The PDK used here is IHP SG13G2 with a modified .lib file: the timing, capacitance and power values were changed, while the .lef, .gds and wire RC files are unchanged. All results below are for the modified .lib, and differ from what the original PDK gives.

===== src/rtl/sao_stat_pkg.sv =====
// SAO statistics accumulator: shared state type, width defaults
// and the saturating adders used by every lane.
package sao_stat_pkg;

  typedef enum logic [1:0] {
    IDLE,
    ACCUM,
    DRAIN
  } state_e;

  localparam int SUM_BIT_DEF = 18;
  localparam int CNT_BIT_DEF = 13;

  // Result is clamped to a w-bit signed range, w <= 32.
  function automatic logic signed [31:0] sat_add_s(
    input logic signed [31:0] a,
    input logic signed [31:0] b,
    input int                 w
  );
    logic signed [32:0] s;
    logic signed [32:0] mx;
    logic signed [32:0] mn;
    s  = 33'(a) + 33'(b);
    mx = (33'sd1 <<< (w - 1)) - 33'sd1;
    mn = -(33'sd1 <<< (w - 1));
    if (s > mx) begin
      s = mx;
    end else if (s < mn) begin
      s = mn;
    end
    return s[31:0];
  endfunction

  // Result is clamped to a w-bit unsigned range, w < 32.
  function automatic logic [31:0] sat_add_u(
    input logic [31:0] a,
    input logic [31:0] b,
    input int          w
  );
    logic [32:0] s;
    logic [32:0] mx;
    s  = {1'b0, a} + {1'b0, b};
    mx = (33'd1 << w) - 33'd1;
    if (s > mx) begin
      s = mx;
    end
    return s[31:0];
  endfunction

endpackage


===== src/rtl/sao_stat_accum_if.sv =====
// Drain-side bus of the SAO statistics accumulator:
// one category total per handshake.
interface sao_stat_accum_if
  import sao_stat_pkg::*;
#(
  parameter int N_CATE  = 4,
  parameter int SUM_BIT = SUM_BIT_DEF,
  parameter int CNT_BIT = CNT_BIT_DEF
);
  localparam int IDX_W = (N_CATE > 1) ? $clog2(N_CATE) : 1;

  logic                      out_valid;
  logic                      out_ready;
  logic [IDX_W-1:0]          out_idx;
  logic signed [SUM_BIT-1:0] out_sum;
  logic [CNT_BIT-1:0]        out_cnt;

  modport master (
    output out_valid,
    output out_idx,
    output out_sum,
    output out_cnt,
    input  out_ready
  );

  modport slave (
    input  out_valid,
    input  out_idx,
    input  out_sum,
    input  out_cnt,
    output out_ready
  );
endinterface


===== src/rtl/sao_stat_acc_lane.sv =====
// One category lane: saturating diff-sum and pixel-count pair
// with clear, clear-and-load and accumulate.
module sao_stat_acc_lane
  import sao_stat_pkg::*;
#(
  parameter int S31_W   = 7,
  parameter int SUM_BIT = SUM_BIT_DEF,
  parameter int CNT_BIT = CNT_BIT_DEF
) (
  input  logic                      clk,
  input  logic                      arst_n,
  input  logic                      clr,
  input  logic                      add_en,
  input  logic signed [S31_W-1:0]   s31_i,
  input  logic [1:0]                cnt_i,
  output logic signed [SUM_BIT-1:0] sum_o,
  output logic [CNT_BIT-1:0]        cnt_o
);

  logic signed [SUM_BIT-1:0] sum_q, sum_d, sum_base;
  logic [CNT_BIT-1:0]        cnt_q, cnt_d, cnt_base;
  logic signed [31:0]        inc_s;
  logic [31:0]               inc_c;

  // Clear-and-load is a clear followed by an ordinary add.
  always_comb begin
    sum_base = clr ? '0 : sum_q;
    cnt_base = clr ? '0 : cnt_q;
    inc_s    = '0;
    inc_c    = '0;
    if (add_en) begin
      inc_s = 32'(s31_i);
      inc_c = 32'(cnt_i);
    end
    sum_d = SUM_BIT'(sat_add_s(32'(sum_base), inc_s, SUM_BIT));
    cnt_d = CNT_BIT'(sat_add_u(32'(cnt_base), inc_c, CNT_BIT));
  end

  always_ff @(posedge clk or negedge arst_n) begin
    if (!arst_n) begin
      sum_q <= '0;
      cnt_q <= '0;
    end else begin
      sum_q <= sum_d;
      cnt_q <= cnt_d;
    end
  end

  assign sum_o = sum_q;
  assign cnt_o = cnt_q;

endmodule


===== src/rtl/sao_stat_accum.sv =====
// Per-CTB SAO statistics accumulator: control FSM, lanes,
// and the registered drain mux toward offset estimation.
module sao_stat_accum
  import sao_stat_pkg::*;
#(
  parameter int PIX3          = 3,
  parameter int diff_clip_bit = 4,
  parameter int N_CATE        = 4,
  parameter int SUM_BIT       = SUM_BIT_DEF,
  parameter int CNT_BIT       = CNT_BIT_DEF
) (
  input  logic                          clk,
  input  logic                          arst_n,
  input  logic                          ctb_start,
  input  logic                          in_valid,
  input  logic signed [diff_clip_bit+2:0] s31 [N_CATE],
  input  logic [1:0]                    cnt_in [N_CATE],
  input  logic                          ctb_end,
  sao_stat_accum_if.master              drn,
  output logic                          busy
);

  localparam int S31_W = diff_clip_bit + 3;
  localparam int IDX_W = (N_CATE > 1) ? $clog2(N_CATE) : 1;

  state_e           state_q, state_d;
  logic             busy_q, busy_d;
  logic             out_valid_q, out_valid_d;
  logic [IDX_W-1:0] out_idx_q, out_idx_d;
  logic             clr, add_en;

  logic signed [SUM_BIT-1:0] sum_w [N_CATE];
  logic [CNT_BIT-1:0]        cnt_w [N_CATE];

  for (genvar k = 0; k < N_CATE; k++) begin : g_lane
    sao_stat_acc_lane #(
      .S31_W  (S31_W),
      .SUM_BIT(SUM_BIT),
      .CNT_BIT(CNT_BIT)
    ) u_lane (
      .clk   (clk),
      .arst_n(arst_n),
      .clr   (clr),
      .add_en(add_en),
      .s31_i (s31[k]),
      .cnt_i (cnt_in[k]),
      .sum_o (sum_w[k]),
      .cnt_o (cnt_w[k])
    );
  end

  always_comb begin
    state_d     = state_q;
    out_valid_d = out_valid_q;
    out_idx_d   = out_idx_q;
    clr         = 1'b0;
    add_en      = 1'b0;
    unique case (state_q)
      IDLE: begin
        if (ctb_start) begin
          clr     = 1'b1;
          add_en  = in_valid;
          state_d = ACCUM;
        end
      end
      ACCUM: begin
        add_en = in_valid;
        if (ctb_start) begin
          clr = 1'b1;
        end else if (ctb_end) begin
          state_d     = DRAIN;
          out_valid_d = 1'b1;
          out_idx_d   = '0;
        end
      end
      DRAIN: begin
        if (out_valid_q && drn.out_ready) begin
          if (out_idx_q == IDX_W'(N_CATE - 1)) begin
            state_d     = IDLE;
            out_valid_d = 1'b0;
            out_idx_d   = '0;
          end else begin
            out_idx_d = out_idx_q + IDX_W'(1);
          end
        end
      end
      default: begin
        state_d     = IDLE;
        out_valid_d = 1'b0;
        out_idx_d   = '0;
      end
    endcase
    busy_d = (state_d != IDLE);
  end

  always_ff @(posedge clk or negedge arst_n) begin
    if (!arst_n) begin
      state_q     <= IDLE;
      busy_q      <= 1'b0;
      out_valid_q <= 1'b0;
      out_idx_q   <= '0;
    end else begin
      state_q     <= state_d;
      busy_q      <= busy_d;
      out_valid_q <= out_valid_d;
      out_idx_q   <= out_idx_d;
    end
  end

  assign busy          = busy_q;
  assign drn.out_valid = out_valid_q;
  assign drn.out_idx   = out_idx_q;
  assign drn.out_sum   = sum_w[out_idx_q];
  assign drn.out_cnt   = cnt_w[out_idx_q];

  for (genvar k = 0; k < N_CATE; k++) begin : g_chk
    a_cnt_in: assert property (
      @(posedge clk) disable iff (!arst_n)
      in_valid |-> 32'(cnt_in[k]) <= PIX3
    );
  end

  a_end_state: assert property (
    @(posedge clk) disable iff (!arst_n)
    ctb_end |-> state_q == ACCUM
  );

  a_hold: assert property (
    @(posedge clk) disable iff (!arst_n)
    (drn.out_valid && !drn.out_ready) |=>
      ($stable(drn.out_sum) && $stable(drn.out_cnt))
  );

endmodule


===== src/flat_wrapper.sv =====
// flat-port wrapper written by rule: the top's interface ports become plain ports
module sao_stat_accum_flat import sao_stat_pkg::*;
#(
  parameter int PIX3          = 3,
  parameter int diff_clip_bit = 4,
  parameter int N_CATE        = 4,
  parameter int SUM_BIT       = SUM_BIT_DEF,
  parameter int CNT_BIT       = CNT_BIT_DEF
)
  (clk, arst_n, ctb_start, in_valid, s31, cnt_in, ctb_end, busy, drn_out_valid, drn_out_idx, drn_out_sum, drn_out_cnt, drn_out_ready);
  sao_stat_accum_if #(.N_CATE(N_CATE), .SUM_BIT(SUM_BIT), .CNT_BIT(CNT_BIT)) drn_i ();
  input  logic clk;
  input  logic arst_n;
  input  logic ctb_start;
  input  logic in_valid;
  input  logic signed [diff_clip_bit+2:0] s31[N_CATE];
  input  logic [1:0] cnt_in[N_CATE];
  input  logic ctb_end;
  output logic busy;
  output wire logic [$bits(drn_i.out_valid)-1:0] drn_out_valid;
  output wire logic [$bits(drn_i.out_idx)-1:0] drn_out_idx;
  output wire logic [$bits(drn_i.out_sum)-1:0] drn_out_sum;
  output wire logic [$bits(drn_i.out_cnt)-1:0] drn_out_cnt;
  input wire logic [$bits(drn_i.out_ready)-1:0] drn_out_ready;
  assign drn_out_valid = drn_i.out_valid;
  assign drn_out_idx = drn_i.out_idx;
  assign drn_out_sum = drn_i.out_sum;
  assign drn_out_cnt = drn_i.out_cnt;
  assign drn_i.out_ready = drn_out_ready;
  sao_stat_accum #(.PIX3(PIX3), .diff_clip_bit(diff_clip_bit), .N_CATE(N_CATE), .SUM_BIT(SUM_BIT), .CNT_BIT(CNT_BIT)) u_core (.clk(clk), .arst_n(arst_n), .ctb_start(ctb_start), .in_valid(in_valid), .s31(s31), .cnt_in(cnt_in), .ctb_end(ctb_end), .drn(drn_i), .busy(busy));
endmodule

===== config.mk =====
export PLATFORM = ihp-sg13g2
export DESIGN_NAME = sao_stat_accum_flat
export DESIGN_NICKNAME = d
export VERILOG_FILES = /design/src/rtl/sao_stat_pkg.sv /design/src/rtl/sao_stat_accum_if.sv /design/src/rtl/sao_stat_acc_lane.sv /design/src/rtl/sao_stat_accum.sv /design/src/flat_wrapper.sv
export SDC_FILE = /design/constraint.sdc
export NUM_CORES = 1
export LEC_CHECK = 0
export BUFFER_PORTS_ARGS = -buffer_cell sg13g2_buf_2
export CORE_UTILIZATION = 57
export DETAILED_ROUTE_END_ITERATION = 12
export LIB_FILES = /design/modified/sg13g2_stdcell_typ_1p20V_25C.lib
export PLACE_DENSITY = 0.81
export SLEW_MARGIN = 5
export SYNTH_ARGS = -nofsm -noshare
export SYNTH_HDL_FRONTEND = slang
export SYNTH_SLANG_ARGS = --single-unit

===== constraint.sdc =====
create_clock -name clk -period 1.5 [get_ports clk]
set_input_delay 0.15 -clock clk [delete_from_list [all_inputs] [get_ports clk]]
set_output_delay 0.15 -clock clk [all_outputs]
set_load 0.01 [all_outputs]

===== ihp-sg13g2_excerpts/config.mk =====
# From ihp-sg13g2/config.mk (excerpt)
# The design's config.mk overrides what is set with ?=.
export DONT_USE_CELLS += \
sg13g2_lgcp_1 \
sg13g2_sighold \
sg13g2_slgcp_1 \
sg13g2_dfrbp_2
export CORE_MARGIN ?= 17.5
export PLACE_DENSITY ?= 0.65
export MIN_ROUTING_LAYER    ?= Metal2
export MAX_ROUTING_LAYER    ?= Metal5

===== ihp-sg13g2_excerpts/tech.lef =====
# From ihp-sg13g2/lef/sg13g2_tech.lef (excerpt)
LAYER Metal1
  TYPE ROUTING ;
  DIRECTION HORIZONTAL ;
  PITCH 0.42 ;
  WIDTH 0.16 ;
END Metal1
LAYER Metal2
  TYPE ROUTING ;
  DIRECTION VERTICAL ;
  PITCH 0.48 ;
  WIDTH 0.20 ;
END Metal2
LAYER Metal3
  TYPE ROUTING ;
  DIRECTION HORIZONTAL ;
  PITCH 0.42 ;
  WIDTH 0.20 ;
END Metal3
LAYER Metal4
  TYPE ROUTING ;
  DIRECTION VERTICAL ;
  PITCH 0.48 ;
  WIDTH 0.20 ;
END Metal4
LAYER Metal5
  TYPE ROUTING ;
  DIRECTION HORIZONTAL ;
  PITCH 0.42 ;
  WIDTH 0.20 ;
END Metal5
# From ihp-sg13g2/lef/sg13g2_stdcell.lef (excerpt)
SITE CoreSite
  CLASS CORE ;
  SIZE 0.48 BY 3.78 ;
END CoreSite

===== ihp-sg13g2_excerpts/setRC.tcl =====
# From ihp-sg13g2/setRC.tcl (excerpt)
# Resistance in kohm and capacitance in pF, per um of wire. Final timing uses extracted values instead.
set_layer_rc -layer Metal2 -resistance 2.53519E-03 -capacitance 1.69121E-04
set_layer_rc -layer Metal3 -resistance 1.54329E-03 -capacitance 1.82832E-04
set_layer_rc -layer Metal4 -resistance 6.31424E-04 -capacitance 1.66454E-04
set_layer_rc -layer Metal5 -resistance 6.84051E-04 -capacitance 8.57431E-05
set_wire_rc -signal -resistance 2.07259E-03 -capacitance 1.73072E-04
set_wire_rc -clock -resistance 2.48603E-03 -capacitance 1.44812E-04

===== ihp-sg13g2_excerpts/modified/cells.lib =====
/* Modified .lib (not the original IHP SG13G2 values) */
/* Excerpt of the modified library that the flow read. Cells: for some kinds of gate, the type with
   the most instances after synthesis of the first run. It also covers part of the worst setup path
   after layout of the first run. Some of that path's arcs have their delay table, with only the
   index points near the path's slews and loads. Where several tables fit an arc's edges, the
   slowest sets its delay; tables that set no delay on this path are left out. The other tables are
   samples, cut to their first index points. Everything else is left out. */
/* /design/modified/sg13g2_stdcell_typ_1p20V_25C.lib (modified) */
library (sg13g2_stdcell_typ_1p20V_25C) {
  delay_model : table_lookup;
  capacitive_load_unit (1,pf);
  leakage_power_unit : "1pW";
  time_unit : "1ns";
  voltage_unit : "1V";
  input_threshold_pct_fall : 50;
  input_threshold_pct_rise : 50;
  nom_voltage : 1.2;
  output_threshold_pct_fall : 50;
  output_threshold_pct_rise : 50;
  slew_lower_threshold_pct_fall : 20;
  slew_lower_threshold_pct_rise : 20;
  slew_upper_threshold_pct_fall : 80;
  slew_upper_threshold_pct_rise : 80;
  power_lut_template (POWER_7x7ds1) {
    variable_1 : input_transition_time;
    variable_2 : total_output_net_capacitance;
  }
  lu_table_template (TIMING_DELAY_7x7ds1) {
    variable_1 : input_net_transition;
    variable_2 : total_output_net_capacitance;
  }
  power_lut_template (passive_POWER_7x1ds1) {
    variable_1 : input_transition_time;
  }
  cell (sg13g2_a21oi_1) {
    area : 9.072;
    cell_leakage_power : 103.029;
    pin (Y) {
      direction : "output";
      function : "!((A1*A2)+B1)";
    }
    pin (A1) {
      direction : "input";
      capacitance : 0.0030742;
      rise_capacitance : 0.00304564;
      fall_capacitance : 0.00310276;
    }
    pin (A2) {
      direction : "input";
      capacitance : 0.00311048;
      rise_capacitance : 0.00315774;
      fall_capacitance : 0.00306322;
    }
    pin (B1) {
      direction : "input";
      capacitance : 0.00293586;
      rise_capacitance : 0.00300778;
      fall_capacitance : 0.00286395;
    }
  }
  cell (sg13g2_a21oi_2) {
    area : 14.5152;
    pin (Y) {
      direction : "output";
      function : "!((A1*A2)+B1)";
      timing () {
        related_pin : "A1";
        timing_sense : negative_unate;
        timing_type : combinational;
        cell_rise (TIMING_DELAY_7x7ds1) {
          index_1 ("0.0186, 0.0966");
          index_2 ("0.001, 0.0468, 0.078");
          values ( \
            "0.0392741, 0.164238, 0.247482", \
            "0.0619141, 0.194022, 0.277688" \
          );
        }
      }
    }
    pin (A1) {
      direction : "input";
      capacitance : 0.0059293;
      rise_capacitance : 0.00587327;
      fall_capacitance : 0.00598532;
    }
    pin (A2) {
      direction : "input";
      capacitance : 0.00620189;
      rise_capacitance : 0.00629479;
      fall_capacitance : 0.00610898;
    }
    pin (B1) {
      direction : "input";
      capacitance : 0.00575291;
      rise_capacitance : 0.00589728;
      fall_capacitance : 0.00560853;
    }
  }
  cell (sg13g2_and2_1) {
    area : 9.072;
    cell_leakage_power : 119.721;
    pin (X) {
      direction : "output";
      function : "(A*B)";
      timing () {
        related_pin : "A";
        timing_sense : positive_unate;
        timing_type : combinational;
        cell_rise (TIMING_DELAY_7x7ds1) {
          index_1 ("0.0186, 0.0966, 0.174");
          index_2 ("0.001, 0.0234, 0.039");
          values ( \
            "0.0643086, 0.13103, 0.173421", \
            "0.0955326, 0.163198, 0.205516", \
            "0.116023, 0.184489, 0.227027" \
          );
        }
      }
    }
    pin (A) {
      direction : "input";
      capacitance : 0.00272054;
      rise_capacitance : 0.00272248;
      fall_capacitance : 0.00271859;
    }
    pin (B) {
      direction : "input";
      capacitance : 0.00271365;
      rise_capacitance : 0.00277077;
      fall_capacitance : 0.00265653;
    }
  }
  cell (sg13g2_buf_1) {
    area : 7.2576;
    cell_leakage_power : 127.968;
    pin (X) {
      direction : "output";
      function : "A";
    }
    pin (A) {
      direction : "input";
      capacitance : 0.00228602;
      rise_capacitance : 0.00231566;
      fall_capacitance : 0.00225639;
    }
  }
  cell (sg13g2_buf_8) {
    area : 23.5872;
    pin (X) {
      direction : "output";
      function : "A";
      timing () {
        related_pin : "A";
        timing_sense : positive_unate;
        timing_type : combinational;
        cell_rise (TIMING_DELAY_7x7ds1) {
          index_1 ("0.0186, 0.0966");
          index_2 ("0.001, 0.1872");
          values ( \
            "0.0391093, 0.0900977", \
            "0.0655749, 0.117387" \
          );
        }
      }
    }
    pin (A) {
      direction : "input";
      capacitance : 0.00865144;
      rise_capacitance : 0.00879594;
      fall_capacitance : 0.00850695;
    }
  }
  cell (sg13g2_dfrbpq_1) {
    area : 48.9888;
    cell_leakage_power : 842.351;
    pin (Q) {
      direction : "output";
      function : "IQ";
    }
    pin (CLK) {
      direction : "input";
      capacitance : 0.0026312;
      rise_capacitance : 0.00282088;
      fall_capacitance : 0.00240989;
      internal_power () {
        rise_power (passive_POWER_7x1ds1) {
          index_1 ("0.0186, 0.0966, 0.174");
          values ( \
            "0.0133666, 0.0128992, 0.0129311" \
          );
        }
      }
    }
    pin (D) {
      direction : "input";
      capacitance : 0.00134864;
      rise_capacitance : 0.00133905;
      fall_capacitance : 0.00135823;
    }
    pin (RESET_B) {
      direction : "input";
      capacitance : 0.00483233;
      rise_capacitance : 0.00484176;
      fall_capacitance : 0.00482446;
    }
    ff (IQ,IQN) {
      clear : "RESET_B'";
      clocked_on : "CLK";
      next_state : "D";
    }
  }
  cell (sg13g2_dfrbpq_2) {
    area : 50.8032;
    pin (Q) {
      direction : "output";
      function : "IQ";
      timing () {
        related_pin : "CLK";
        timing_sense : non_unate;
        timing_type : rising_edge;
        cell_rise (TIMING_DELAY_7x7ds1) {
          index_1 ("0.0186, 0.0966, 0.174");
          index_2 ("0.001, 0.0468");
          values ( \
            "0.154081, 0.220105", \
            "0.188626, 0.254642", \
            "0.212258, 0.27826" \
          );
        }
      }
    }
    pin (CLK) {
      direction : "input";
      capacitance : 0.00264011;
      rise_capacitance : 0.00283012;
      fall_capacitance : 0.00241842;
    }
    pin (D) {
      direction : "input";
      capacitance : 0.00135212;
      rise_capacitance : 0.00134266;
      fall_capacitance : 0.00136158;
    }
    pin (RESET_B) {
      direction : "input";
      capacitance : 0.00487418;
      rise_capacitance : 0.00488403;
      fall_capacitance : 0.00486599;
    }
    ff (IQ,IQN) {
      clear : "RESET_B'";
      clocked_on : "CLK";
      next_state : "D";
    }
  }
  cell (sg13g2_inv_1) {
    area : 5.4432;
    cell_leakage_power : 63.0032;
    pin (Y) {
      direction : "output";
      function : "!(A)";
      timing () {
        related_pin : "A";
        timing_sense : negative_unate;
        timing_type : combinational;
        cell_rise (TIMING_DELAY_7x7ds1) {
          index_1 ("0.0186, 0.0966");
          index_2 ("0.001, 0.0234, 0.039");
          values ( \
            "0.0164518, 0.0679175, 0.10251", \
            "0.0318667, 0.101903, 0.137874" \
          );
        }
      }
    }
    pin (A) {
      direction : "input";
      capacitance : 0.00309685;
      rise_capacitance : 0.00315274;
      fall_capacitance : 0.00304097;
    }
  }
  cell (sg13g2_mux4_1) {
    area : 38.1024;
    cell_leakage_power : 539.371;
    pin (X) {
      direction : "output";
      function : "(A0*(!S0*!S1))+(A1*(S0*!S1))+(A2*(!S0*S1))+(A3*(S0*S1))";
      timing () {
        related_pin : "A0";
        timing_sense : positive_unate;
        timing_type : combinational;
        cell_rise (TIMING_DELAY_7x7ds1) {
          index_1 ("0.0186, 0.0966");
          index_2 ("0.001, 0.0234, 0.039");
          values ( \
            "0.104495, 0.165053, 0.199228", \
            "0.129539, 0.1902, 0.224388" \
          );
        }
      }
    }
    pin (A0) {
      direction : "input";
      capacitance : 0.00228157;
      rise_capacitance : 0.00231722;
      fall_capacitance : 0.00224591;
    }
    pin (A1) {
      direction : "input";
      capacitance : 0.00226299;
      rise_capacitance : 0.00229645;
      fall_capacitance : 0.00222953;
    }
    pin (A2) {
      direction : "input";
      capacitance : 0.00228046;
      rise_capacitance : 0.0023147;
      fall_capacitance : 0.00224623;
    }
    pin (A3) {
      direction : "input";
      capacitance : 0.0023311;
      rise_capacitance : 0.00236438;
      fall_capacitance : 0.00229782;
    }
    pin (S0) {
      direction : "input";
      capacitance : 0.006764;
      rise_capacitance : 0.00806114;
      fall_capacitance : 0.00546686;
    }
    pin (S1) {
      direction : "input";
      capacitance : 0.0041148;
      rise_capacitance : 0.00416011;
      fall_capacitance : 0.0040695;
    }
  }
  cell (sg13g2_nand2_1) {
    area : 7.2576;
    cell_leakage_power : 76.3709;
    pin (Y) {
      direction : "output";
      function : "!(A*B)";
      timing () {
        related_pin : "A";
        timing_sense : negative_unate;
        timing_type : combinational;
        cell_rise (TIMING_DELAY_7x7ds1) {
          index_1 ("0.0186, 0.0966, 0.174");
          index_2 ("0.001, 0.0234");
          values ( \
            "0.016357, 0.0625394", \
            "0.031468, 0.0932494", \
            "0.0390091, 0.117582" \
          );
        }
      }
      internal_power () {
        related_pin : "B";
        rise_power (POWER_7x7ds1) {
          index_1 ("0.0186, 0.0966, 0.174");
          index_2 ("0.001, 0.0234");
          values ( \
            "0.00180306, 0.00193944", \
            "0.00166205, 0.00181361", \
            "0.00176959, 0.00175661" \
          );
        }
      }
    }
    pin (A) {
      direction : "input";
      capacitance : 0.00268391;
      rise_capacitance : 0.00272271;
      fall_capacitance : 0.00264512;
    }
    pin (B) {
      direction : "input";
      capacitance : 0.00276965;
      rise_capacitance : 0.00287931;
      fall_capacitance : 0.00265999;
    }
  }
  cell (sg13g2_nor2_1) {
    area : 7.2576;
    cell_leakage_power : 92.8743;
    pin (Y) {
      direction : "output";
      function : "!(A+B)";
    }
    pin (A) {
      direction : "input";
      capacitance : 0.00334475;
      rise_capacitance : 0.0033134;
      fall_capacitance : 0.0033761;
    }
    pin (B) {
      direction : "input";
      capacitance : 0.00321097;
      rise_capacitance : 0.00329205;
      fall_capacitance : 0.00312987;
    }
  }
  cell (sg13g2_nor2b_2) {
    area : 12.7008;
    pin (Y) {
      direction : "output";
      function : "!(A+!B_N)";
      timing () {
        related_pin : "A";
        timing_sense : negative_unate;
        timing_type : combinational;
        cell_fall (TIMING_DELAY_7x7ds1) {
          index_1 ("0.0186, 0.0966");
          index_2 ("0.001, 0.0468");
          values ( \
            "0.0200522, 0.0762119", \
            "0.0392955, 0.122412" \
          );
        }
      }
    }
    pin (A) {
      direction : "input";
      capacitance : 0.00623882;
      rise_capacitance : 0.00641078;
      fall_capacitance : 0.00606686;
    }
    pin (B_N) {
      direction : "input";
      capacitance : 0.00294852;
      rise_capacitance : 0.00299752;
      fall_capacitance : 0.00289951;
    }
  }
  cell (sg13g2_o21ai_1) {
    area : 9.072;
    cell_leakage_power : 119.042;
    pin (Y) {
      direction : "output";
      function : "!((A1+A2)*B1)";
      timing () {
        related_pin : "A2";
        timing_sense : negative_unate;
        timing_type : combinational;
        cell_rise (TIMING_DELAY_7x7ds1) {
          index_1 ("0.0186, 0.0966, 0.174");
          index_2 ("0.001, 0.0234");
          values ( \
            "0.0450325, 0.1666", \
            "0.067681, 0.194034", \
            "0.0835773, 0.220832" \
          );
        }
      }
      internal_power () {
        related_pin : "B1";
        rise_power (POWER_7x7ds1) {
          index_1 ("0.0186, 0.0966, 0.174");
          index_2 ("0.001, 0.0234");
          values ( \
            "0.00158805, 0.00206962", \
            "0.00144423, 0.0018483", \
            "0.00158327, 0.00171265" \
          );
        }
      }
    }
    pin (A1) {
      direction : "input";
      capacitance : 0.00323669;
      rise_capacitance : 0.00332561;
      fall_capacitance : 0.00314776;
    }
    pin (A2) {
      direction : "input";
      capacitance : 0.00320698;
      rise_capacitance : 0.00338644;
      fall_capacitance : 0.00302751;
    }
    pin (B1) {
      direction : "input";
      capacitance : 0.00308124;
      rise_capacitance : 0.00316764;
      fall_capacitance : 0.00299485;
    }
  }
  cell (sg13g2_or2_1) {
    area : 9.072;
    cell_leakage_power : 103.406;
    pin (X) {
      direction : "output";
      function : "(A+B)";
      timing () {
        related_pin : "A";
        timing_sense : positive_unate;
        timing_type : combinational;
        cell_rise (TIMING_DELAY_7x7ds1) {
          index_1 ("0.0186, 0.0966, 0.174");
          index_2 ("0.001, 0.0234, 0.039");
          values ( \
            "0.0715857, 0.155373, 0.210533", \
            "0.118784, 0.203236, 0.258463", \
            "0.149221, 0.234777, 0.289952" \
          );
        }
      }
    }
    pin (A) {
      direction : "input";
      capacitance : 0.00249344;
      rise_capacitance : 0.00248389;
      fall_capacitance : 0.00250297;
    }
    pin (B) {
      direction : "input";
      capacitance : 0.00232009;
      rise_capacitance : 0.00237245;
      fall_capacitance : 0.00226772;
    }
  }
  cell (sg13g2_xnor2_1) {
    area : 14.5152;
    cell_leakage_power : 321.366;
    pin (Y) {
      direction : "output";
      function : "!(A^B)";
      timing () {
        related_pin : "A";
        timing_sense : positive_unate;
        timing_type : combinational;
        when : "B";
        cell_fall (TIMING_DELAY_7x7ds1) {
          index_1 ("0.0186, 0.0966, 0.174");
          index_2 ("0.001, 0.0234, 0.039");
          values ( \
            "0.0583783, 0.137719, 0.190426", \
            "0.0875219, 0.167029, 0.219858", \
            "0.106743, 0.186642, 0.239414" \
          );
        }
      }
    }
    pin (A) {
      direction : "input";
      capacitance : 0.00550935;
      rise_capacitance : 0.00554188;
      fall_capacitance : 0.00547683;
    }
    pin (B) {
      direction : "input";
      capacitance : 0.00498654;
      rise_capacitance : 0.00500742;
      fall_capacitance : 0.00496567;
    }
  }
}

(results with the modified .lib)
Use of the excerpt's cells after synthesis of the first run.
Instances and area: o21ai_1 (count 191, area 1732.8 µm²); nand2_1 (count 187, area 1357.2 µm²); buf_1 (count 161, area 1168.5 µm²); dfrbpq_1 (count 130, area 6368.5 µm²); nor2_1 (count 97, area 704.0 µm²); a21oi_1 (count 83, area 753.0 µm²); and2_1 (count 60, area 544.3 µm²); xnor2_1 (count 59, area 856.4 µm²); inv_1 (count 41, area 223.2 µm²); mux4_1 (count 31, area 1181.2 µm²); or2_1 (count 27, area 244.9 µm²); a21oi_2 (count 8, area 116.1 µm²); buf_8 (count 5, area 117.9 µm²); nor2b_2 (count 3, area 38.1 µm²); other types (26) (count 509, area 5879.1 µm²); total (count 1592, area 21285.2 µm²).

Cell delays on the worst setup path of the routed design of the first run. With extracted wires. A load is pins plus wire; the timer also models wire resistance, so a delay can differ from the table's value at that load.

Path type: reg-to-reg. Launch clock arrival: 0.2408 ns.

Arc by arc: dfrbpq_2 (timing arc CLK to Q, transitions rise to rise, input wire delay 0.0000 ns, slew at the input 0.0171 ns, fanout 4, load capacitance 0.0274 pF, arc delay 0.1914 ns); buf_8 (timing arc A to X, transitions rise to rise, input wire delay 0.0001 ns, slew at the input 0.0615 ns, fanout 3, load capacitance 0.0335 pF, arc delay 0.0625 ns); buf_16 (timing arc A to X, transitions rise to rise, input wire delay 0.0005 ns, slew at the input 0.0217 ns, fanout 5, load capacitance 0.0471 pF, arc delay 0.0463 ns); buf_1 (timing arc A to X, transitions rise to rise, input wire delay 0.0005 ns, slew at the input 0.0176 ns, fanout 1, load capacitance 0.0134 pF, arc delay 0.0598 ns); nor2b_2 (timing arc A to Y, transitions rise to fall, input wire delay 0.0003 ns, slew at the input 0.0437 ns, fanout 2, load capacitance 0.0126 pF, arc delay 0.0426 ns); a221oi_1 (timing arc B2 to Y, transitions fall to rise, input wire delay 0.0002 ns, slew at the input 0.0360 ns, fanout 2, load capacitance 0.0138 pF, arc delay 0.2098 ns); o21ai_1 (timing arc A2 to Y, transitions rise to fall, input wire delay 0.0002 ns, slew at the input 0.2124 ns, fanout 2, load capacitance 0.0110 pF, arc delay 0.1056 ns); a221oi_1 (timing arc A1 to Y, transitions fall to rise, input wire delay 0.0001 ns, slew at the input 0.0728 ns, fanout 1, load capacitance 0.0100 pF, arc delay 0.1910 ns); buf_2 (timing arc A to X, transitions rise to rise, input wire delay 0.0002 ns, slew at the input 0.1734 ns, fanout 2, load capacitance 0.0089 pF, arc delay 0.0911 ns); o21ai_1 (timing arc A2 to Y, transitions rise to fall, input wire delay 0.0000 ns, slew at the input 0.0253 ns, fanout 1, load capacitance 0.0052 pF, arc delay 0.0456 ns); buf_4 (timing arc A to X, transitions fall to fall, input wire delay 0.0000 ns, slew at the input 0.0415 ns, fanout 3, load capacitance 0.0265 pF, arc delay 0.0636 ns); buf_1 (timing arc A to X, transitions fall to fall, input wire delay 0.0008 ns, slew at the input 0.0241 ns, fanout 1, load capacitance 0.0051 pF, arc delay 0.0456 ns); buf_2 (timing arc A to X, transitions fall to fall, input wire delay 0.0000 ns, slew at the input 0.0179 ns, fanout 1, load capacitance 0.0122 pF, arc delay 0.0530 ns); a21oi_2 (timing arc A1 to Y, transitions fall to rise, input wire delay 0.0003 ns, slew at the input 0.0216 ns, fanout 4, load capacitance 0.0228 pF, arc delay 0.0993 ns); buf_1 (timing arc A to X, transitions rise to rise, input wire delay 0.0003 ns, slew at the input 0.1126 ns, fanout 1, load capacitance 0.0046 pF, arc delay 0.0686 ns); o21ai_1 (timing arc B1 to Y, transitions rise to fall, input wire delay 0.0000 ns, slew at the input 0.0223 ns, fanout 2, load capacitance 0.0092 pF, arc delay 0.0511 ns); buf_1 (timing arc A to X, transitions fall to fall, input wire delay 0.0001 ns, slew at the input 0.0607 ns, fanout 1, load capacitance 0.0064 pF, arc delay 0.0587 ns); xnor2_1 (timing arc A to Y, transitions fall to fall, input wire delay 0.0001 ns, slew at the input 0.0212 ns, fanout 1, load capacitance 0.0105 pF, arc delay 0.0930 ns); o21ai_1 (timing arc A2 to Y, transitions fall to rise, input wire delay 0.0002 ns, slew at the input 0.0645 ns, fanout 1, load capacitance 0.0107 pF, arc delay 0.1119 ns).

Arrival time: 1.9354 ns. Required time: 1.6292 ns. Slack: -0.3062 ns.

(results with the modified .lib)
==> metrics.csv, run 1 <==
stage,metric,value,unit
run_status,status,"complete, but fails checks",
run_status,violations,"max-fanout violations, negative setup slack",
drt,drcViolationCount,0,
global_routing,overflow,0,
drt,wl_per_cell,35.18,microns
drt,via_per_inst,7.749,
setup_path,reg2reg_from,u_core.state_q[1],
sta,setup-tns-final,-15.85,ns
sta,worstMarginPinSlew,0.3614,ns
logic_synthesis,postSynthAreaPerCell,13.37,sq um
drt,vias,15930,
die,die-area,52100,sq um
sta,final-setup-viol-count,110,
die,tap_cells,0,
finish,fin_util,74.62,%
power_and_ir_drop,worst_ir_drop_vdd,0.01605,V
sta,skew,0.02286,ns
sta,finalCriticalPeriod,1.806,ns
drt,metal4_length,15.44,mm
clock_tree,clock_sinks,130,
die,pin_count,77,
logic_synthesis,ys_seq_area_share,29.92,%
setup_path,cp_slowest_cell,a221oi_1,
finish,drive_gt1_share,19.89,%
setup_path,worstSetupEndpoint,u_core.g_lane[1].u_lane.sum_o[12],
placed_design,post_dp_cell_area,23520,sq um
finish,nNetsFinal,2097,
clock_tree,hold_buffers,0,
placed_design,placed_cells,1871,
placed_design,dp_slack,-0.1436,ns
clock_tree,cts_buffer_depth,3,
clock_tree,cts_buffers,49,
placed_design,hpwl,41.50,mm
job,maxCapViolCount,0,
drt,wl_metal3,26.75,mm
drt,drtIter0Drc,2100,
sta,fin_crit_sh,120.4,%
drt,drt_wl_total,72.32,mm
sta,rsz0062_at_grt,yes,
drt,firstDrtPassIters,6,
setup_path,setup.worst_path.end_class,register,
power_and_ir_drop,power.density,657.4,nW/um^2
setup_path,path_cells,buf_8 -> buf_16 -> buf_1 -> nor2b_2 -> a221oi_1 -> o21ai_1 -> a221oi_1 -> buf_2 -> o21ai_1 -> buf_4 -> buf_1 -> buf_2 -> a21oi_2 -> buf_1 -> o21ai_1 -> buf_1 -> xnor2_1 -> o21ai_1,
sta,slew_headroom,85.59,%
finish,area_growth_syn_to_layout,27.84,%
logic_synthesis,synth_seq_cells,130,
global_routing,antenna_found_initial,0,
setup_path,critPathMaxStageDelay,0.21,ns
clock_tree,cts_tree,built,
sta,final-hold-violation-count,0,
sta,drv_fanout,1,
logic_synthesis,synthCells,1592,
drt,wl_metal2,29.37,mm
setup_path,arrival,1.94,ns
global_routing,grt_max_degree,17,
clock_tree,htreeDepth,5,
power_and_ir_drop,p_total,17.89,mW
sta,hold_slack,0.09465,ns
setup_path,r2r-end,u_core.g_lane[1].u_lane.sum_o[12],
sta,clock.fmax,553.7,MHz
finish,diodes,0,
die,die_w,228.3,microns
setup_path,critPathMaxFanout,5,
setup_path,required,1.63,ns
logic_synthesis,syn_area,21290,sq um
finish,fin_area,27210,sq um
placed_design,io_buffers,76,
logic_synthesis,synth_cell_types,40,
setup_path,critical_path_class,register to register,
min_path,hold_class,input port to register,
setup_path,crit_path_start_kind,register,
clock_tree,cts_root_buffer,buf_8,
setup_path,r2r_cells,18,
setup_path,regToRegSetupSlack,-0.31,ns
global_routing,grt_pass1_wl,91.95,mm
logic_synthesis,syn_nets,1634,
logic_synthesis,synth_warnings,1,
power_and_ir_drop,p_leak,880.4,nW
die,coreArea,36470,sq um
drt,postRouteAntennaNets,0,
global_routing,grt_pass1_vias,13240,
placed_design,gp_congestion,0.5936,
setup_path,critPathLaunch,u_core.state_q[1],
die,die_h,228.3,microns
clock_tree,clk_latency,0.26,ns
die,rows,50,
die,start_util,58.37,%
finish,fin_cells,2056,
sta,drv_slew,0,
clock_tree,path_clk_slew,0.02,ns
sta,setup_ws,-0.3062,ns
global_routing,grt_usage,15.00,%
-- final cells by class --
| cell class | count | area, sq um |
|---|---|---|
| Multi-Input combinational cell | 1193 | 13160 |
| Fill cell | 1359 | 9257 |
| Sequential cell | 130 | 6372 |
| Timing Repair Buffer | 638 | 5908 |
| Clock buffer | 52 | 1530 |
| Inverter | 43 | 239.5 |
-- state kept, by name (all words and copies together), names as in the netlist --
signal and count:
u_core.busy 1, u_core.drn.out_idx 2, u_core.drn.out_valid 1, u_core.g_lane.u_lane.cnt_o 52, u_core.g_lane.u_lane.sum_o 72, u_core.state_q 2
-- worst max-delay path, delay by kind of cell (launching register included) --
family,cells,cell delay [ns]
xor gates and xnor gates,1,0.09
AOI/OAI and AO/OA,7,0.82
DFF,1,0.19
and+or+nand+nor,1,0.04
buffers and inverters,9,0.55
-- cell usage in the layout, fill, tap and decap left out, drive strengths merged --
| master | instances |
|---|---|
| buf | 690 |
| o21ai | 191 |
| nand2 | 188 |
| dfrbpq | 130 |
| nor2 | 101 |
| a21oi | 91 |
| nand3 | 83 |
| and2 | 60 |
| xnor2 | 59 |
| nor3 | 49 |
| inv | 43 |
| a221oi | 39 |
| a22oi | 35 |
| nand4 | 32 |
| mux4 | 31 |
| xor2 | 28 |
| or2 | 27 |
| nor2b | 27 |
| nor4 | 25 |
| and3 | 22 |
| nand2b | 21 |
| and4 | 20 |
| a21o | 18 |
| mux2 | 14 |
| nand3b | 13 |
| or4 | 10 |
| or3 | 9 |
-- synth_stat cells, drive strengths merged --
master  count  share of area [%]
a21o       18                1.1
a21oi      91                4.1
a221oi     39                2.7
a22oi      35                1.8
and2       60                2.6
and3       22                1.3
and4       20                1.4
buf       226                9.1
dfrbpq    130                 30
inv        43                1.1
mux2       14                1.2
mux4       31                5.5
nand2     188                6.4
nand2b     21               0.92
nand3      83                3.5
nand3b     13               0.78
nand4      32                1.6
nor2      101                3.5
nor2b      27                1.2
nor3       49                2.4
nor4       25                1.4
o21ai     191                8.1
or2        27                1.2
or3         9               0.54
or4        10               0.68
xnor2      59                4.0
xor2       28                1.9
-- power breakdown --
group | switching, mW | internal [mW] | total [mW]
Clock | 1.44 | 2.45 | 3.90
Sequential | 0.819 | 7.08 | 7.89
Combinational | 3.65 | 2.44 | 6.10
Total | 5.92 | 12.0 | 17.9
-- what timing repair did --
| action | 4_1_cts | 5_1_grt |
|---|---|---|
| gates resized for setup | 69 | 136 |
| pin swaps | 62 | 127 |
| endpoints found under the setup margin | 101 | 121 |
| hold endpoints to repair | 0 | 0 |
| setup buffers | 73 | 88 |
-- per-layer routing --
layer / up-vias / share of wire, % / track usage [%]
Metal5: - / 1.1 / 0
Metal2: 7163 / 41 / 37.92
Metal4: 158 / 21 / 2.732
Metal1: 6601 / - / -
Metal3: 2010 / 37 / 21.35
-- logic make-up (layout without fill, tap and decap cells) --
| kind of cell | count (synthesis) | count (layout) | share of synthesized area, % |
|---|---|---|---|
| compound gates | 374 | 374 | 17.74 |
| mux | 45 | 45 | 6.743 |
| simple gates | 687 | 687 | 29.44 |
| xor+xnor | 87 | 87 | 5.933 |
| buf+inv | 269 | 733 | 10.22 |
| flops | 130 | 130 | 29.92 |
-- worst min path at each step --
stage | startpoint | slack (ns) | endpoint | cells after the start
after floorplan | arst_n | 0.24 | u_core.busy | 0
after global placement | u_core.g_lane[0].u_lane.cnt_o[12] | 0.28 | u_core.g_lane[0].u_lane.cnt_o[12] | 2
after detailed placement | u_core.g_lane[3].u_lane.cnt_o[11] | 0.29 | u_core.g_lane[3].u_lane.cnt_o[11] | 1
after CTS | cnt_in[6] | 0.09 | u_core.g_lane[0].u_lane.cnt_o[0] | 4
after global routing | cnt_in[6] | 0.05 | u_core.g_lane[0].u_lane.cnt_o[0] | 4
final | cnt_in[6] | 0.09 | u_core.g_lane[0].u_lane.cnt_o[0] | 4
Note: power is estimated with default switching activity, not from simulation.
==> run 2, diff against run 1 <==
--- a/config.mk
+++ b/config.mk
@@ -5,11 +5,13 @@
 export SDC_FILE = /design/constraint.sdc
 export NUM_CORES = 1
 export LEC_CHECK = 0
+export ABC_AREA = 1
 export BUFFER_PORTS_ARGS = -buffer_cell sg13g2_buf_2
-export CORE_UTILIZATION = 57
+export CORE_UTILIZATION = 56
 export DETAILED_ROUTE_END_ITERATION = 12
 export LIB_FILES = /design/modified/sg13g2_stdcell_typ_1p20V_25C.lib
 export PLACE_DENSITY = 0.81
+export RECOVER_POWER = 50
 export SLEW_MARGIN = 5
 export SYNTH_ARGS = -nofsm -noshare
 export SYNTH_HDL_FRONTEND = slang
(results with the modified .lib)
==> run 2 against run 1 <==
Net effect:
- area after synthesis fell by 19%
- critical path type unchanged
- synthesized cell count fell by 12%
- combinational power up 23%
- non-clock buffer count is 45 higher
- register-to-register slack worse by 0.14 ns
- the run still ends with max-fanout violations, negative setup slack unresolved
- global-route usage down 1.2 points
- wire length decreased by 23%
- fmax decreased by 7.2%
- utilization up 6.6 points
- critical endpoint is now u_core.g_lane[2].u_lane.sum_o[1]
- worst setup slack got worse by 0.14 ns
==> metrics.csv, run 2 <==
stage,metric,value,unit
setup_path,r2r_cells,33,
clock_tree,htreeDepth,5,
sta,clock.fmax,513.5,MHz
setup_path,critical_path_class,register to register,
job,maxCapViolCount,0,
drt,wl_metal2,26.65,mm
drt,metal4_length,10.34,mm
sta,slew_headroom,91.24,%
clock_tree,cts_buffers,49,
logic_synthesis,synth_seq_cells,130,
finish,nNetsFinal,2110,
die,pin_count,77,
finish,final_cell_mix,"516 x buf_1, 272 x nand2_1, 181 x inv_1, 160 x o21ai_1, 159 x nand3_1",
drt,drcViolationCount,0,
setup_path,critical_path.top_delay_family,buffers and inverters,
die,die_w,210.7,microns
sta,worstMarginPinSlew,0.2197,ns
sta,finalCriticalPeriod,1.947,ns
setup_path,crit_path_start_kind,register,
die,die_h,210.7,microns
finish,area_growth_syn_to_layout,43.16,%
sta,final-setup-viol-count,124,
drt,wl_per_cell,26.98,microns
drt,via_per_inst,6.363,
setup_path,path_buf_inv,27,
logic_synthesis,syn_nets,1448,
logic_synthesis,synthCells,1406,
drt,drtIter0Drc,1593,
logic_synthesis,syn_area,17280,sq um
logic_synthesis,synth_mux_area_share,0,%
power_and_ir_drop,power.density,784.0,nW/um^2
global_routing,grt_max_degree,17,
min_path,whs_endpoint,u_core.g_lane[3].u_lane.sum_o[0],
logic_synthesis,synth_cell_types,23,
setup_path,setup.worst_path.end_class,register,
finish,diodes,0,
logic_synthesis,synth_commonest_cells,"416 x nand2_1, 187 x inv_1, 160 x o21ai_1, 159 x nand3_1, 130 x dfrbpq_1",
min_path,min_from,s31[0],
drt,postRouteAntennaNets,0,
placed_design,hpwl,30.77,mm
logic_synthesis,synthXorXnorAreaFrac,9.827,%
global_routing,antenna_found_initial,0,
die,die-area,44380,sq um
setup_path,crit_top_cell,buf_1,
logic_synthesis,yosys.area_share.simple,32.35,%
run_status,status,"complete, but fails checks",
sta,setup_ws,-0.4473,ns
setup_path,cp_slowest_cell,dfrbpq_2,
logic_synthesis,yosysTopAreaCell,dfrbpq_1,
die,start_util,56.73,%
min_path,hold_class,input port to register,
placed_design,post_dp_cell_area,20650,sq um
clock_tree,cts_buffer_depth,3,
logic_synthesis,yosysMostFrequentCell,nand2_1,
run_status,violations,"max-fanout violations, negative setup slack",
finish,fin_area,24740,sq um
power_and_ir_drop,p_leak,662.1,nW
setup_path,reg2reg_from,u_core.state_q[1],
finish,largest_reg_flops,72,
clock_tree,cts_root_buffer,buf_8,
global_routing,grt_usage,13.83,%
logic_synthesis,postSynthAreaPerCell,12.29,sq um
drt,drt_wl_total,55.83,mm
drt,wl_metal3,18.66,mm
sta,rsz0062_at_grt,yes,
setup_path,arrival,2.08,ns
setup_path,r2r-end,u_core.g_lane[2].u_lane.sum_o[1],
setup_path,regToRegSetupSlack,-0.45,ns
global_routing,grt_pass1_vias,11030,
power_and_ir_drop,p_total,19.40,mW
global_routing,grt_pass1_wl,72.53,mm
drt,firstDrtPassIters,5,
die,tap_cells,0,
sta,skew,0.02004,ns
placed_design,gp_congestion,0.5031,
die,rows,46,
finish,drive_gt1_share,20.59,%
clock_tree,clock_sinks,130,
drt,vias,13170,
die,coreArea,30460,sq um
logic_synthesis,ys_seq_area_share,36.85,%
logic_synthesis,synth_warnings,1,
logic_synthesis,synth_top_area_share,36.85,%
logic_synthesis,synth_comb_area_leader,simple AND/OR/NAND/NOR gates,
min_path,holdPathStages,5,
finish,layout_commonest_cell,buf_1,
sta,final-hold-violation-count,0,
clock_tree,clk_latency,0.26,ns
clock_tree,path_clk_slew,0.02,ns
setup_path,critPathMaxFanout,8,
sta,drv_fanout,1,
clock_tree,cts_tree,built,
sta,drv_slew,0,
setup_path,critPathMaxStageDelay,0.18,ns
sta,fin_crit_sh,129.8,%
setup_path,required,1.64,ns
logic_synthesis,synth.area.top_cells,"dfrbpq_1 37%, nand2_1 17%, o21ai_1 8.4%, nand3_1 8.3%, xnor2_1 6.0%",
logic_synthesis,synth_flop_cell,dfrbpq_1,
global_routing,overflow,0,
placed_design,io_buffers,76,
power_and_ir_drop,worst_ir_drop_vdd,0.02366,V
logic_synthesis,synth-compound-area-share,10.79,%
[run 2: cell types whose count changed in the layout (fill, tap and decap cells not counted), sizes merged, moves of 53 or more]
cell	previous run	this run
a21oi	91	5
and2	60	7
inv	43	204
nand2	188	429
nand3	83	159
nor2	101	16
[run 2: worst reg2reg max path: cells and delay by family, from the launching register on]
family	cells	stage delay [ns]
xor+xnor	1	0.07
buf+inv	27	1.31
flops	1	0.18
simple gates	5	0.30
[run 2: metal layers]
metal,track usage [%],part of all wire [%],up-vias
Metal1,-,-,5870
Metal2,38.69,48,5919
Metal3,17.17,33,1337
Metal4,2.266,19,39
Metal5,0.007838,0.31,-
[run 2: final cells by class]
class | instances | area, sq um
Inverter | 204 | 1167
Sequential cell | 130 | 6372
Timing Repair Buffer | 683 | 5939
Fill cell | 1063 | 5723
Clock buffer | 52 | 1530
Multi-Input combinational cell | 1000 | 9734
[run 2: cell families (layout without fill, tap and decap cells)]
group,count (synthesis),count (layout)
flip-flops,130,130
buffers and inverters,276,939
AND/OR/NAND/NOR,689,689
XOR/XNOR,117,117
AO/OA/AOI/OAI,194,194
[run 2: what timing repair did]
action,in CTS,in global routing
hold buffers,0,0
pin swaps,22,56
gates resized for setup,60,176
setup endpoints to repair,124,124
setup buffers,142,102
[run 2: how the worst max path moves through the flow]
stage,from,endpoint,slack (ns),cells past startpoint
after global routing,u_core.state_q[1],u_core.g_lane[2].u_lane.sum_o[1],-0.55,27
after global placement,ctb_start,u_core.g_lane[3].u_lane.sum_o[16],-0.19,20
after detailed placement,in_valid,u_core.g_lane[2].u_lane.sum_o[3],-0.25,27
after floorplan,u_core.state_q[1],u_core.g_lane[1].u_lane.cnt_o[5],-0.1,25
after CTS,u_core.state_q[1],u_core.g_lane[3].u_lane.cnt_o[9],-0.20,26
final,u_core.state_q[1],u_core.g_lane[2].u_lane.sum_o[1],-0.45,33
[run 2: stage by stage]
step	hold slack (ns)	setup WS [ns]	instances	util [%]	setup TNS, ns
finish	0.1257	-0.4473	2069	81.22	-38.77
global placement	0.2658	-0.1949	1811	67.77	-15.23
floorplan	0.2392	-0.09888	1406	-	-8.294
CTS	0.09795	-0.2035	2004	77.04	-19.84
global route	0.1102	-0.5473	2069	81.22	-55.41
detailed placement	0.2734	-0.2479	1811	67.77	-23.33
[run 2: power by group]
part | total, mW | switching, mW | internal (mW)
Clock | 3.86 | 1.41 | 2.45
Combinational | 7.51 | 4.59 | 2.92
Sequential | 8.03 | 0.498 | 7.53
==> run 3, diff against run 2 <==
--- a/config.mk
+++ b/config.mk
@@ -10,7 +10,7 @@
 export CORE_UTILIZATION = 56
 export DETAILED_ROUTE_END_ITERATION = 12
 export LIB_FILES = /design/modified/sg13g2_stdcell_typ_1p20V_25C.lib
-export PLACE_DENSITY = 0.81
+export PLACE_DENSITY = 0.79
 export RECOVER_POWER = 50
 export SLEW_MARGIN = 5
 export SYNTH_ARGS = -nofsm -noshare
(results with the modified .lib)
==> run 3 against run 2 <==
Net effect:
- the flow still finishes with violations (max-fanout violations, negative setup slack)
- fmax shrank 2.6%
- clock power is essentially flat
- utilization grew 0.26 points
- clock skew shrank 0.0094 ns
- first-iteration DRC count shrank 9.5%
- total power shrank 1.2%
- sequential power is essentially flat
- sequential share of layout area shrank 0.088 points
- global-route usage shrank 0.27 points
- sequential cell count is the same
- register-to-register slack lost 0.05 ns
- worst setup slack lost 0.052 ns
==> metrics.csv, run 3 (synthesized netlist as in run 2, its figures left out) <==
stage,metric,value,unit
sta,final-hold-violation-count,0,
power_and_ir_drop,p_total,19.17,mW
sta,finalCriticalPeriod,1.999,ns
setup_path,r2r_cells,29,
drt,via_per_inst,6.330,
die,tap_cells,0,
finish,layout_commonest_cell,buf_1,
drt,metal4_length,10.44,mm
drt,vias,13220,
drt,drt_wl_total,56.39,mm
die,die_h,210.7,microns
drt,firstDrtPassIters,5,
min_path,holdPathStages,5,
die,rows,46,
sta,clock.fmax,500.3,MHz
setup_path,critPathLaunch,u_core.state_q[1],
sta,fin_crit_sh,133.3,%
finish,fillers,1088,
die,coreArea,30460,sq um
global_routing,grt_max_degree,17,
sta,slew_headroom,91.19,%
setup_path,regToRegSetupSlack,-0.50,ns
placed_design,dp_slack,-0.2363,ns
placed_design,hpwl,30.57,mm
finish,diodes,0,
drt,postRouteAntennaNets,0,
setup_path,critPathMaxFanout,8,
finish,largest_reg_flops,72,
sta,hold_slack,0.1182,ns
global_routing,grt_usage,13.56,%
run_status,status,"complete, but fails checks",
die,pin_count,77,
setup_path,setup.worst_path.end_class,register,
die,die-area,44380,sq um
clock_tree,htreeDepth,5,
die,start_util,56.73,%
finish,nNetsFinal,2130,
setup_path,cp_slowest_cell,dfrbpq_2,
setup_path,required,1.64,ns
clock_tree,clock_sinks,130,
finish,area_growth_syn_to_layout,43.61,%
sta,setup_ws,-0.4989,ns
setup_path,arrival,2.14,ns
global_routing,grt_pass1_wl,71.10,mm
finish,final_cell_mix,"534 x buf_1, 300 x nand2_1, 175 x inv_1, 160 x o21ai_1, 159 x nand3_1",
run_status,violations,"max-fanout violations, negative setup slack",
power_and_ir_drop,p_leak,652.0,nW
sta,skew,0.01066,ns
setup_path,worstSetupEndpoint,u_core.g_lane[1].u_lane.sum_o[1],
sta,final-setup-viol-count,124,
sta,drv_slew,0,
sta,worstMarginPinSlew,0.2209,ns
global_routing,grt_pass1_vias,10810,
sta,rsz0062_at_grt,yes,
clock_tree,cts_buffers,49,
setup_path,crit_top_cell,nand2_1,
placed_design,gp_congestion,0.4940,
setup_path,critical_path.top_delay_family,simple AND/OR/NAND/NOR gates,
drt,drcViolationCount,0,
power_and_ir_drop,worst_ir_drop_vdd,0.01413,V
finish,drive_gt1_share,19.34,%
clock_tree,path_clk_slew,0.02,ns
clock_tree,cts_buffer_depth,3,
job,maxCapViolCount,0,
drt,wl_metal3,18.64,mm
setup_path,r2r-end,u_core.g_lane[1].u_lane.sum_o[1],
setup_path,path_buf_inv,10,
drt,wl_metal2,27.15,mm
setup_path,crit_path_start_kind,register,
setup_path,cp.depth,29,
global_routing,antenna_found_initial,0,
clock_tree,clk_latency,0.25,ns
global_routing,overflow,0,
clock_tree,cts_root_buffer,buf_8,
drt,wl_per_cell,26.99,microns
drt,drtIter0Drc,1442,
power_and_ir_drop,power.density,772.5,nW/um^2
clock_tree,cts_tree,built,
die,die_w,210.7,microns
clock_tree,hold_buffers,0,
setup_path,critical_path_class,register to register,
min_path,hold_class,input port to register,
setup_path,reg2reg_from,u_core.state_q[1],
placed_design,io_buffers,76,
finish,fin_util,81.47,%
setup_path,critPathMaxStageDelay,0.18,ns
sta,drv_fanout,1,
run 3: changes by cell type in the layout (fill, tap and decap cells not counted), moves of 4 or more:
cell,before,now
buf_8,64,57
inv_1,181,175
nand2_2,157,129
nand2_1,272,300
buf_2,120,128
buf_16,20,24
inv_2,21,26
buf_1,516,534
run 3: routing by layer:
| layer | part of all wire (%) | global-route usage, % | vias up |
|---|---|---|---|
| Metal1 | - | - | 5911 |
| Metal2 | 48 | 38.09 | 5868 |
| Metal3 | 33 | 17.11 | 1416 |
| Metal4 | 19 | 1.697 | 29 |
| Metal5 | 0.27 | 0 | - |
run 3: worst min-delay path by stage:
stage,from,end,slack (ns)
after CTS,s31[7],u_core.g_lane[2].u_lane.sum_o[0],0.1
final,s31[0],u_core.g_lane[3].u_lane.sum_o[0],0.12
after floorplan,arst_n,u_core.busy,0.24
after global placement,u_core.drn.out_valid,u_core.drn.out_valid,0.27
after detailed placement,u_core.drn.out_valid,u_core.drn.out_valid,0.27
after global routing,cnt_in[0],u_core.g_lane[3].u_lane.cnt_o[0],0.11
run 3: cell type report:
cell class | instances | area (sq um) | share of cell area [%]
timing repair buffer | 703 | 6115 | 24.64
inverter | 204 | 1181 | 4.759
multi-input combinational | 1000 | 9624 | 38.77
clock buffer | 52 | 1530 | 6.163
sequential | 130 | 6370 | 25.67
run 3: worst reg2reg max path, delay by kind of cell (launching register included):
family | cells | stage delay [ns]
and+or+nand+nor | 18 | 1.05
buffers and inverters | 10 | 0.62
DFF | 1 | 0.18
AOI/OAI and AO/OA | 1 | 0.05
run 3: timing repair:
action | 4_1_cts | 5_1_grt
resized for setup | 29 | 172
pin swaps | 17 | 45
setup endpoints to repair | 124 | 124
setup buffers | 134 | 103
run 3: through the flow:
stage          instance area [sq um]  instances  setup TNS [ns]
2_1_floorplan                  17380       1406          -8.294
3_3_place_gp                   20620       1807          -15.11
3_5_place_dp                   20620       1807          -22.25
4_1_cts                        23240       1993          -22.79
5_1_grt                        24820       2089          -64.46
6_report                       24820       2089          -48.18
run 3: power by group:
part / total (mW) / internal (mW) / switching, mW
Combinational: 7.27 / 2.91 / 4.36
Sequential: 8.01 / 7.53 / 0.489
Clock: 3.89 / 2.45 / 1.44
Total: 19.2 / 12.9 / 6.28
